===== config.mk =====
export PLATFORM = ihp-sg13g2
export DESIGN_NAME = uart_word_tx_arbiter
export DESIGN_NICKNAME = d
export VERILOG_FILES = /design/src/rtl/uart_pkg.sv /design/src/rtl/rr_arbiter.sv /design/src/rtl/uart_word_tx_arbiter.sv
export SDC_FILE = /design/constraint.sdc
export NUM_CORES = 1
export LEC_CHECK = 0
export ABC_AREA = 1
export BUFFER_PORTS_ARGS = -buffer_cell sg13g2_buf_2
export CORE_MARGIN = 24
export CORE_UTILIZATION = 54
export DETAILED_ROUTE_END_ITERATION = 7
export PLACE_DENSITY = 0.84
export SETUP_SLACK_MARGIN = 0.05
export SYNTH_ARGS = -nofsm -noshare
export SYNTH_HDL_FRONTEND = slang
export SYNTH_SLANG_ARGS = --single-unit

===== constraint.sdc =====
create_clock -name clock -period 3.95 [get_ports clock]
set_input_delay 0.1975 -clock clock [delete_from_list [all_inputs] [get_ports clock]]
set_output_delay 0.1975 -clock clock [all_outputs]
set_load 0.01 [all_outputs]

===== src/rtl/uart_pkg.sv =====
// Shared types and sizing helpers for the 32-bit-word UART datapath.
package uart_pkg;

    localparam int unsigned WORD_WIDTH_DEF = 32;
    localparam int unsigned BYTE_WIDTH_DEF = 8;

    typedef enum logic [1:0] {
        IDLE,
        SEND,
        GAP
    } tx_sched_state_t;

    typedef logic [BYTE_WIDTH_DEF-1:0] byte_t;

    function automatic int unsigned nbytes(input int unsigned word_w, input int unsigned byte_w);
        return word_w / byte_w;
    endfunction

endpackage


===== src/rtl/rr_arbiter.sv =====
// Combinational round-robin arbiter: the first requester at or after rr_ptr wins.
module rr_arbiter #(
    parameter  int unsigned NUM_REQ = 2,
    localparam int unsigned IDX_W   = (NUM_REQ > 1) ? $clog2(NUM_REQ) : 1
) (
    input  logic [NUM_REQ-1:0] req,
    input  logic [IDX_W-1:0]   rr_ptr,
    input  logic               enable,
    output logic [NUM_REQ-1:0] grant,
    output logic [IDX_W-1:0]   grant_idx,
    output logic               any_grant
);

    logic [IDX_W-1:0] cand;

    // NOTE: every signal written here gets a default first, so no path leaves one unassigned and no latch is inferred.
    always_comb begin
        grant     = '0;
        grant_idx = '0;
        any_grant = 1'b0;
        cand      = '0;
        if (enable) begin
            for (int unsigned off = 0; off < NUM_REQ; off++) begin
                cand = IDX_W'((32'(rr_ptr) + off) % NUM_REQ);
                if (!any_grant && req[cand]) begin
                    any_grant   = 1'b1;
                    grant_idx   = cand;
                    grant[cand] = 1'b1;
                end
            end
        end
    end

endmodule


===== src/rtl/uart_word_tx_arbiter.sv =====
// Round-robin word scheduler feeding the byte-wide UART transmitter, LSB byte first.
module uart_word_tx_arbiter
    import uart_pkg::*;
#(
    parameter  int unsigned WORD_WIDTH = WORD_WIDTH_DEF,
    parameter  int unsigned BYTE_WIDTH = BYTE_WIDTH_DEF,
    parameter  int unsigned NUM_REQ    = 2,
    parameter  int unsigned GAP_CYCLES = 0,
    localparam int unsigned ID_W       = (NUM_REQ > 1) ? $clog2(NUM_REQ) : 1
) (
    input  logic                          clock,
    input  logic                          reset,
    input  logic [NUM_REQ-1:0]            req_valid,
    input  logic [NUM_REQ*WORD_WIDTH-1:0] req_data,
    output logic [NUM_REQ-1:0]            req_ready,
    output logic                          byte_valid,
    output logic [BYTE_WIDTH-1:0]         byte_data,
    input  logic                          byte_ready,
    output logic [ID_W-1:0]               grant_id,
    output logic                          busy,
    output logic [15:0]                   words_sent
);

    localparam int unsigned NBYTES = nbytes(WORD_WIDTH, BYTE_WIDTH);
    localparam int unsigned IDX_BW = (NBYTES > 1) ? $clog2(NBYTES) : 1;

    if ((WORD_WIDTH % BYTE_WIDTH) != 0 || NUM_REQ < 2 || NUM_REQ > 8 || GAP_CYCLES > 255) begin : g_param_check
        $error("uart_word_tx_arbiter: illegal parameter combination");
    end

    tx_sched_state_t        state_q, state_d;
    logic [WORD_WIDTH-1:0]  shadow_q, shadow_d;
    logic [IDX_BW-1:0]      idx_q, idx_d;
    logic [7:0]             gap_q, gap_d;
    logic [ID_W-1:0]        rr_ptr_q, rr_ptr_d;
    logic [ID_W-1:0]        grant_q, grant_d;
    logic [15:0]            words_q, words_d;

    logic [NUM_REQ-1:0]     arb_grant;
    logic [ID_W-1:0]        arb_idx;
    logic                   arb_any;

    rr_arbiter #(.NUM_REQ(NUM_REQ)) u_rr (
        .req       (req_valid),
        .rr_ptr    (rr_ptr_q),
        .enable    (state_q == IDLE),
        .grant     (arb_grant),
        .grant_idx (arb_idx),
        .any_grant (arb_any)
    );

    // The capture pulse is suppressed while reset is held so no word is lost into a flop being cleared.
    assign req_ready  = arb_grant & {NUM_REQ{reset}};
    assign byte_valid = (state_q == SEND);
    assign byte_data  = shadow_q[idx_q*BYTE_WIDTH +: BYTE_WIDTH];
    assign busy       = (state_q != IDLE);
    assign grant_id   = grant_q;
    assign words_sent = words_q;

    always_comb begin
        state_d  = state_q;
        shadow_d = shadow_q;
        idx_d    = idx_q;
        gap_d    = gap_q;
        rr_ptr_d = rr_ptr_q;
        grant_d  = grant_q;
        words_d  = words_q;
        case (state_q)
            IDLE: begin
                if (arb_any) begin
                    shadow_d = req_data[arb_idx*WORD_WIDTH +: WORD_WIDTH];
                    grant_d  = arb_idx;
                    rr_ptr_d = (arb_idx == ID_W'(NUM_REQ - 1)) ? '0 : arb_idx + 1'b1;
                    idx_d    = '0;
                    state_d  = SEND;
                end
            end
            SEND: begin
                if (byte_ready) begin
                    if (idx_q == IDX_BW'(NBYTES - 1)) begin
                        words_d = words_q + 16'd1;
                        idx_d   = '0;
                        if (GAP_CYCLES > 0) begin
                            gap_d   = 8'(GAP_CYCLES - 1);
                            state_d = GAP;
                        end else begin
                            state_d = IDLE;
                        end
                    end else begin
                        idx_d = idx_q + 1'b1;
                    end
                end
            end
            GAP: begin
                if (gap_q == 8'd0) begin
                    state_d = IDLE;
                end else begin
                    gap_d = gap_q - 8'd1;
                end
            end
            default: state_d = IDLE;
        endcase
    end

    // NOTE: state flops use non-blocking assignments so every flop samples pre-edge values regardless of statement order.
    always_ff @(posedge clock or negedge reset) begin
        if (!reset) begin
            state_q  <= IDLE;
            shadow_q <= '0;
            idx_q    <= '0;
            gap_q    <= '0;
            rr_ptr_q <= '0;
            grant_q  <= '0;
            words_q  <= '0;
        end else begin
            state_q  <= state_d;
            shadow_q <= shadow_d;
            idx_q    <= idx_d;
            gap_q    <= gap_d;
            rr_ptr_q <= rr_ptr_d;
            grant_q  <= grant_d;
            words_q  <= words_d;
        end
    end

endmodule


==> results.md, run 1 <==
- GR Util All Layers: 0.07650
- Most used cell, CP: nor3_2
- Crit-path max FO: 7
- Ports: 98
- Mapped Cells: 272
- Placer Congestion: 0.5355
- Total grt overflow: 0
- Worst setup SP type: flop
- Main synth FF type: dfrbpq_1
- WL Metal3: 4.408 mm
- Yosys reg bits: 53
- Antenna viol nets, final: 0
- Worst Path Required: 4060 ps
- Cell Chain, Critical Path: nand2_2 -> nor2_2 -> nand4_1 -> nor3_2 -> nand3_1 -> nor3_2 -> nand2_1 -> xnor2_1
- Post-Route WL: 10.73 mm
- Final setup viols: 0
- Synthesized Nets: 341
- Power per cell area: 321.8 nW/um2
- Final hold violation count: 0
- DRC: 0
- Netlist Area Pre-Place: 4529 um2
- Hold WC Path Type: in2reg
- Clock Pin Slew Worst Setup and Hold Paths: 50 ps
- CTS Hold Bufs: 0
- Crit path capture type: flop
- Avg WL per Cell: 27.45 um
- Reg2reg setup slack: 2170 ps
- Yosys top cell by area: dfrbpq_1
- Final Critical Period: 1784 ps
- Worst-margin pin slew: 306.5 ps
- Largest stage delay on the critical path: 290 ps
- Clk sinks: 53
- TNS Setup: 0 ps
- Diode count: 0
- Max-fanout violation count: 0
- Crit path buffers/inverters: 0
- Post-CTS setup buffer count: 0
- Crit-path slowest cell: nand4_1
- Die Area: 19480 um2
- Synth top area share: 0.5735
- Skew-Pair Late Insertion Delay: 230 ps
- IO buf count: 97
- Cell family with most CP delay: simple AND/OR/NAND/NOR gates
- Vias per cell: 5.954
- Number of global-route vias before repair: 2433
- Clk root buf: buf_4
- Metal2 Track Usage GR: 0.2086
- Share of cells above drive strength 1: 0.2813
- Metal2 Routed Length: 5.787 mm
- Initial DRC Count: 145
- CTS tree: built
- Metal3 Usage GRT: 0.1094
- Busiest metal layer after global routing: Metal2
- Lkg Pwr: 0.1799 uW
- Seq/Total Area, Yosys: 0.5735
- Tapcells: 0
- Vias: 2328
- Max_cap viols: 0
- DR pass1 iterations: 4
- Layout Nets: 459
- Antenna violations before repair: 0
- Period utilization: 0.4518
- Dpl hpwl: 8.792 mm
- H-tree levels: 3
- Die Wd: 139.6 um
- Largest net degree at the start of global routing: 9
- Clock Skews: 5.384 ps
- Placed cell count: 379
- Starting density of the core: 0.5712
- Global-route wire length before repair: 16.43 mm
- Crit path DAT: 1890 ps
- Setup WS post-layout: 2166 ps
- Die Y: 139.6 um
- Row Count: 23
- Post-CTS Resized: 0
- Total CTS buffers: 9
- RSZ-0062 raised after global routing: no
- Max Fclk: 0.5604 GHz
- GRT Metal4 Usage: 0
- Slew Viols, Final: 0
- YS warnings: 1
- Hold Slack: 139.6 ps
- Status: finished clean
- Worst vdd ir: 5627 uV
- Total Power: 1806 uW
- Netlist cell types: 20
- Kind of critical path: reg2reg
- Most frequent cell after synthesis: dfrbpq_1
- Core area: 7929 um2
- Placement Setup Slack: 2175 ps
- Syn_area_per_cell: 16.65 um2
- Routed wl Metal4: 518 um
- Max transition margin: 0.8778
- Synth-to-Final Area Change: 23.92%
- Commonest cells post-synth: 53 x dfrbpq_1, 52 x o21ai_1, 46 x inv_1
- Top cells by area, synth: dfrbpq_1 57%, o21ai_1 10%, a22oi_1 8.1%, inv_1 5.5%, a21oi_1 2.4%
- Post-route insts no fill: 391
- Clock buffer depth: 2
==> kinds of logic after synthesis <==
family / Yosys count / share of synthesized area
AOI/OAI and AO/OA: 105 / 0.2293
xor gates and xnor gates: 10 / 0.03206
buffers and inverters: 60 / 0.08135
DFF: 53 / 0.5735
and+or+nand+nor: 44 / 0.08376
==> through the flow <==
stage	util	instance area (um2)
after floorplan	-	4529
after global placement	0.6892	5465
after detailed placement	0.6892	5465
after CTS	0.7078	5612
after global routing	0.7078	5612
final	0.7078	5612
==> area by class of cell <==
| class | count | area [um2] |
|---|---|---|
| Clock inverter | 3 | 16.33 |
| Sequential cell | 53 | 2596 |
| Clock buffer | 9 | 130.6 |
| Timing Repair Buffer | 121 | 1054 |
| Inverter | 46 | 250.4 |
| Multi-Input combinational cell | 159 | 1564 |
| Fill cell | 371 | 2317 |
==> sequential cells by signal (all words and copies together) (netlist names) <==
signal      count
shadow_q       32
words_sent     16
idx_q           2
grant_id        1
rr_ptr_q        1
state_q         1
==> cell usage in the layout, fill, tap and decap left out <==
master / count
buf_2: 97
dfrbpq_1: 53
o21ai_1: 52
inv_1: 49
a22oi_1: 34
buf_1: 24
nand2_1: 14
a21oi_1: 12
buf_4: 9
nor2_1: 8
nor2b_1: 7
a21o_1: 7
nand3_1: 6
xnor2_1: 6
xor2_1: 4
nand2b_1: 2
nor3_1: 2
nor3_2: 2
nand2_2: 1
nor2_2: 1
nand4_1: 1
==> path summary, 6_finish.rpt <==
kind / startpoint / endpoint / cells past startpoint
worst max-delay path: idx_q[1]$_DFFE_PN0P_ / words_sent[13]$_DFFE_PN0P_ / 8
worst min-delay path: req_data[34] / shadow_q[2]$_DFFE_PN0P_ / 3
worst max register to register: idx_q[1]$_DFFE_PN0P_ / words_sent[13]$_DFFE_PN0P_ / 8
worst min register to register: words_sent[15]$_DFFE_PN0P_ / words_sent[15]$_DFFE_PN0P_ / 1
max in group asynchronous: reset / shadow_q[22]$_DFFE_PN0P_ / 5
min in group asynchronous: reset / shadow_q[5]$_DFFE_PN0P_ / 1
==> worst reg2reg max path, delay by kind of cell, from the launching register on <==
| kind | cells | stage delay (ps) |
|---|---|---|
| and+or+nand+nor | 7 | 1290 |
| DFF | 1 | 270 |
| xor gates and xnor gates | 1 | 110 |
==> layer usage <==
layer | part of all wire | vias to the layer above
Metal1 | - | 1201
Metal3 | 0.41 | 87
Metal5 | 0.0018 | -
Metal4 | 0.048 | 3
Metal2 | 0.54 | 1037
==> power by group <==
part	switching, uW	internal, uW
clock	111	86.4
combinational	304	214
sequential	87.9	1000
total	503	1300
Power figures use the tool's default switching activity.
==> inputs of run 2 (changes only) <==
--- a/config.mk
+++ b/config.mk
@@ -5,12 +5,12 @@
 export SDC_FILE = /design/constraint.sdc
 export NUM_CORES = 1
 export LEC_CHECK = 0
-export ABC_AREA = 1
+export ABC_AREA = 0
 export BUFFER_PORTS_ARGS = -buffer_cell sg13g2_buf_2
 export CORE_MARGIN = 24
-export CORE_UTILIZATION = 54
+export CORE_UTILIZATION = 46
 export DETAILED_ROUTE_END_ITERATION = 7
-export PLACE_DENSITY = 0.84
+export PLACE_DENSITY = 0.76
 export SETUP_SLACK_MARGIN = 0.05
 export SYNTH_ARGS = -nofsm -noshare
 export SYNTH_HDL_FRONTEND = slang
==> constraint.sdc (replaced) <==
create_clock -name clock -period 1.6 [get_ports clock]
set_input_delay 0.08 -clock clock [delete_from_list [all_inputs] [get_ports clock]]
set_output_delay 0.08 -clock clock [all_outputs]
set_load 0.01 [all_outputs]
==> results.md, run 2 <==
- Share of cells above drive strength 1: 0.2970 (+0.01567)
- Max transition margin: 0.8589 (-0.01885)
- Max_cap viols: 0 (unchanged)
- Antenna violations before repair: 0 (unchanged)
- Seq/Total Area, Yosys: 0.5675 (-0.005951)
- Synthesized Nets: 311 (-8.8%)
- Status: finished clean
- Die Area: 21830 um2 (+12%)
- Most common cell after layout, fill and taps aside: buf_2
- Post-CTS setup buffer count: 0 (unchanged)
- Kind of critical path: reg2out
- Final setup viols: 0 (unchanged)
- YS warnings: 1 (unchanged)
- Terminus of the critical flop-to-flop path: words_sent[15]$_DFFE_PN0P_
- Main synth FF type: dfrbpq_1
- Die Y: 147.7 um (+5.8%)
- Reg with most FFs: shadow_q
- Most frequent cells in the layout: 99 x buf_2, 53 x dfrbpq_1, 33 x inv_1, 33 x o21ai_1, 29 x buf_1
- Worst Path Required: 1520 ps (-2540 ps)
- Vias: 2113 (-9.2%)
- Tapcells: 0 (unchanged)
- Hold path endpoint: shadow_q[19]$_DFFE_PN0P_
- Clock Skews: 5.745 ps (+0.3607 ps)
- Row Count: 25 (+8.7%)
- Filler cell count: 500 (+35%)
- Starting density of the core: 0.4873 (-0.08382)
- Number of global-route vias before repair: 2330 (-4.2%)
- Period utilization: 0.8822
- Slew Viols, Final: 0 (unchanged)
- Vias per cell: 5.757 (-3.3%)
- CTS Hold Bufs: 0 (unchanged)
- DR pass1 iterations: 6 (+2)
- Layout Nets: 435 (-5.2%)
- TNS Setup: 0 ps (unchanged)
- Hold depth: 3 (unchanged)
- Yosys top cell by area: dfrbpq_1
- Lkg Pwr: 0.2605 uW (+45%)
- Total CTS buffers: 9 (unchanged)
- Worst-margin pin slew: 353.8 ps (+47.27 ps)
- Cell area after layout: 5692 um2 (+1.4%)
- Reg2reg setup slack: 250 ps (-1920 ps)
- Hold WC Path Type: in2reg
- Total Power: 4295 uW (+140%)
- Reg2Reg Depth: 4 (-4)
- Netlist Area Pre-Place: 4576 um2 (+1.0%)
- CTS tree: built
- Number of flip-flops under the largest register name: 32 (unchanged)
- Mapped Cells: 242 (-11%)
- Final hold violation count: 0 (unchanged)
- Max-fanout violation count: 0 (unchanged)
- GR Util All Layers: 0.06583 (-0.01067)
- H-tree levels: 3 (unchanged)
- Core area: 9390 um2 (+18%)
- Synth top area share: 0.5675 (-0.005951)
- Placed cell count: 355 (-6.3%)
- Clock buffer depth: 2 (unchanged)
- Antenna viol nets, final: 0 (unchanged)
- Post-route insts no fill: 367 (-6.1%)
- Avg WL per Cell: 28.05 um (+2.2%)
- Max Fclk: 0.7085 GHz
- Total grt overflow: 0 (unchanged)
- Hold Path Origin: req_data[51]
- Clk sinks: 53 (unchanged)
- Diode count: 0 (unchanged)
- Crit path capture type: output port
- Synth-to-Final Area Change: 24.39%
- Clock Pin Slew Worst Setup and Hold Paths: 50 ps (about the same)
- Placer Congestion: 0.5744 (+7.3%)
- RR Startpoint: idx_q[1]$_DFFE_PN0P_
- Most frequent cell after synthesis: dfrbpq_1
- Largest net degree at the start of global routing: 9 (unchanged)
- Top cells by area, synth: dfrbpq_1 57%, mux4_1 6.7%, o21ai_1 6.5%, a22oi_1 6.2%, inv_1 3.6%
- Yosys reg bits: 53 (unchanged)
- Power per cell area: 754.6 nW/um2 (+130%)
- Post-CTS Resized: 0 (unchanged)
- Syn_area_per_cell: 18.91 um2 (+14%)
- Final Critical Period: 1411 ps
- Netlist cell types: 25 (+25%)
- Crit-path max FO: 7 (unchanged)
- Skew-Pair Late Insertion Delay: 230 ps (about the same)
- Post-Route WL: 10.29 mm (-4.1%)
- Commonest cells post-synth: 53 x dfrbpq_1, 33 x o21ai_1, 30 x inv_1
- Crit path DAT: 1330 ps (-560 ps)
- Ports: 98 (unchanged)
- Placed inst area: 5545 um2 (+1.5%)
- DRC: 0 (unchanged)
- Initial DRC Count: 114 (-21%)
- Worst vdd ir: 10920 uV (+94%)
- Die Wd: 147.7 um (+5.8%)
- Clk root buf: buf_4
- Global-route wire length before repair: 15.67 mm (-4.6%)
- Dpl hpwl: 8.609 mm (-2.1%)
- IO buf count: 97 (unchanged)
- Worst setup SP type: flop
- RSZ-0062 raised after global routing: no
==> run 2: changes by cell type after synthesis, moves of 4 or more <==
cell / before / now
a21o_1: 7 / 1
a21oi_1: 12 / 8
a22oi_1: 34 / 26
and2_1: 0 / 4
buf_1: 13 / 9
buf_2: 0 / 4
inv_1: 46 / 30
mux4_1: 0 / 8
nor2b_1: 7 / 0
o21ai_1: 52 / 33
xor2_1: 4 / 8
==> run 2: stage by stage <==
stage / worst slack, ps / utilization / hold WS (ps)
6_report: 188.5 / 0.6062 / 41.94
3_5_place_dp: 266.6 / 0.5905 / 267.0
4_1_cts: 168.0 / 0.6062 / 32.96
2_1_floorplan: 528.6 / - / 177.0
3_3_place_gp: 330.3 / 0.5905 / 268.3
5_1_grt: 82.31 / 0.6062 / 16.50
==> run 2: per-layer routing <==
layer	vias up	wire length [um]	GRT usage
Metal5	-	0	0
Metal4	0	243	0.001475
Metal3	25	4912	0.1122
Metal2	946	5138	0.1543
Metal1	1142	-	-
==> run 2: area by class of cell <==
cell class,instances,area (um2),share of cell area
Clock inverter,3,16.33,0.002869
Sequential cell,53,2596,0.4562
Timing Repair Buffer,128,1109,0.1948
Multi-Input combinational cell,144,1677,0.2945
Inverter,30,163.3,0.02869
Clock buffer,9,130.6,0.02295
==> run 2: worst max-delay path: stages, from the launching register on <==
cell and delay, ps:
dfrbpq_1 190, buf_1 200, buf_1 300, mux4_1 300, buf_2 100
==> run 2: cells by family (layout without fill, tap and decap cells) <==
kind of cell    Yosys count  in the layout  synth area share
compound gates           68             68            0.1457
flops                    53             53            0.5675
simple gates             51             51           0.09994
buf+inv                  45            170           0.06623
xor+xnor                 17             17           0.05394
mux                       8              8           0.06663
==> run 2: worst max path at each step <==
stage                                       endpoint  depth (start not counted)  slack [ps]              startpoint
after detailed placement  words_sent[15]$_DFFE_PN0P_                          4         270    idx_q[1]$_DFFE_PN0P_
after global routing                    byte_data[7]                          4          80    idx_q[0]$_DFFE_PN0P_
final                                   byte_data[1]                          4         190    idx_q[0]$_DFFE_PN0P_
after CTS                               byte_data[1]                          4         170    idx_q[0]$_DFFE_PN0P_
after global placement    words_sent[15]$_DFFE_PN0P_                          4         330    idx_q[1]$_DFFE_PN0P_
after floorplan           words_sent[15]$_DFFE_PN0P_                          5         530  state_q[0]$_DFFE_PN0P_
==> run 2: power by group <==
part	total, uW	switching (uW)	internal (uW)
combinational	1170	545	624
clock	481	268	213
sequential	2650	195	2450
total	4300	1010	3290
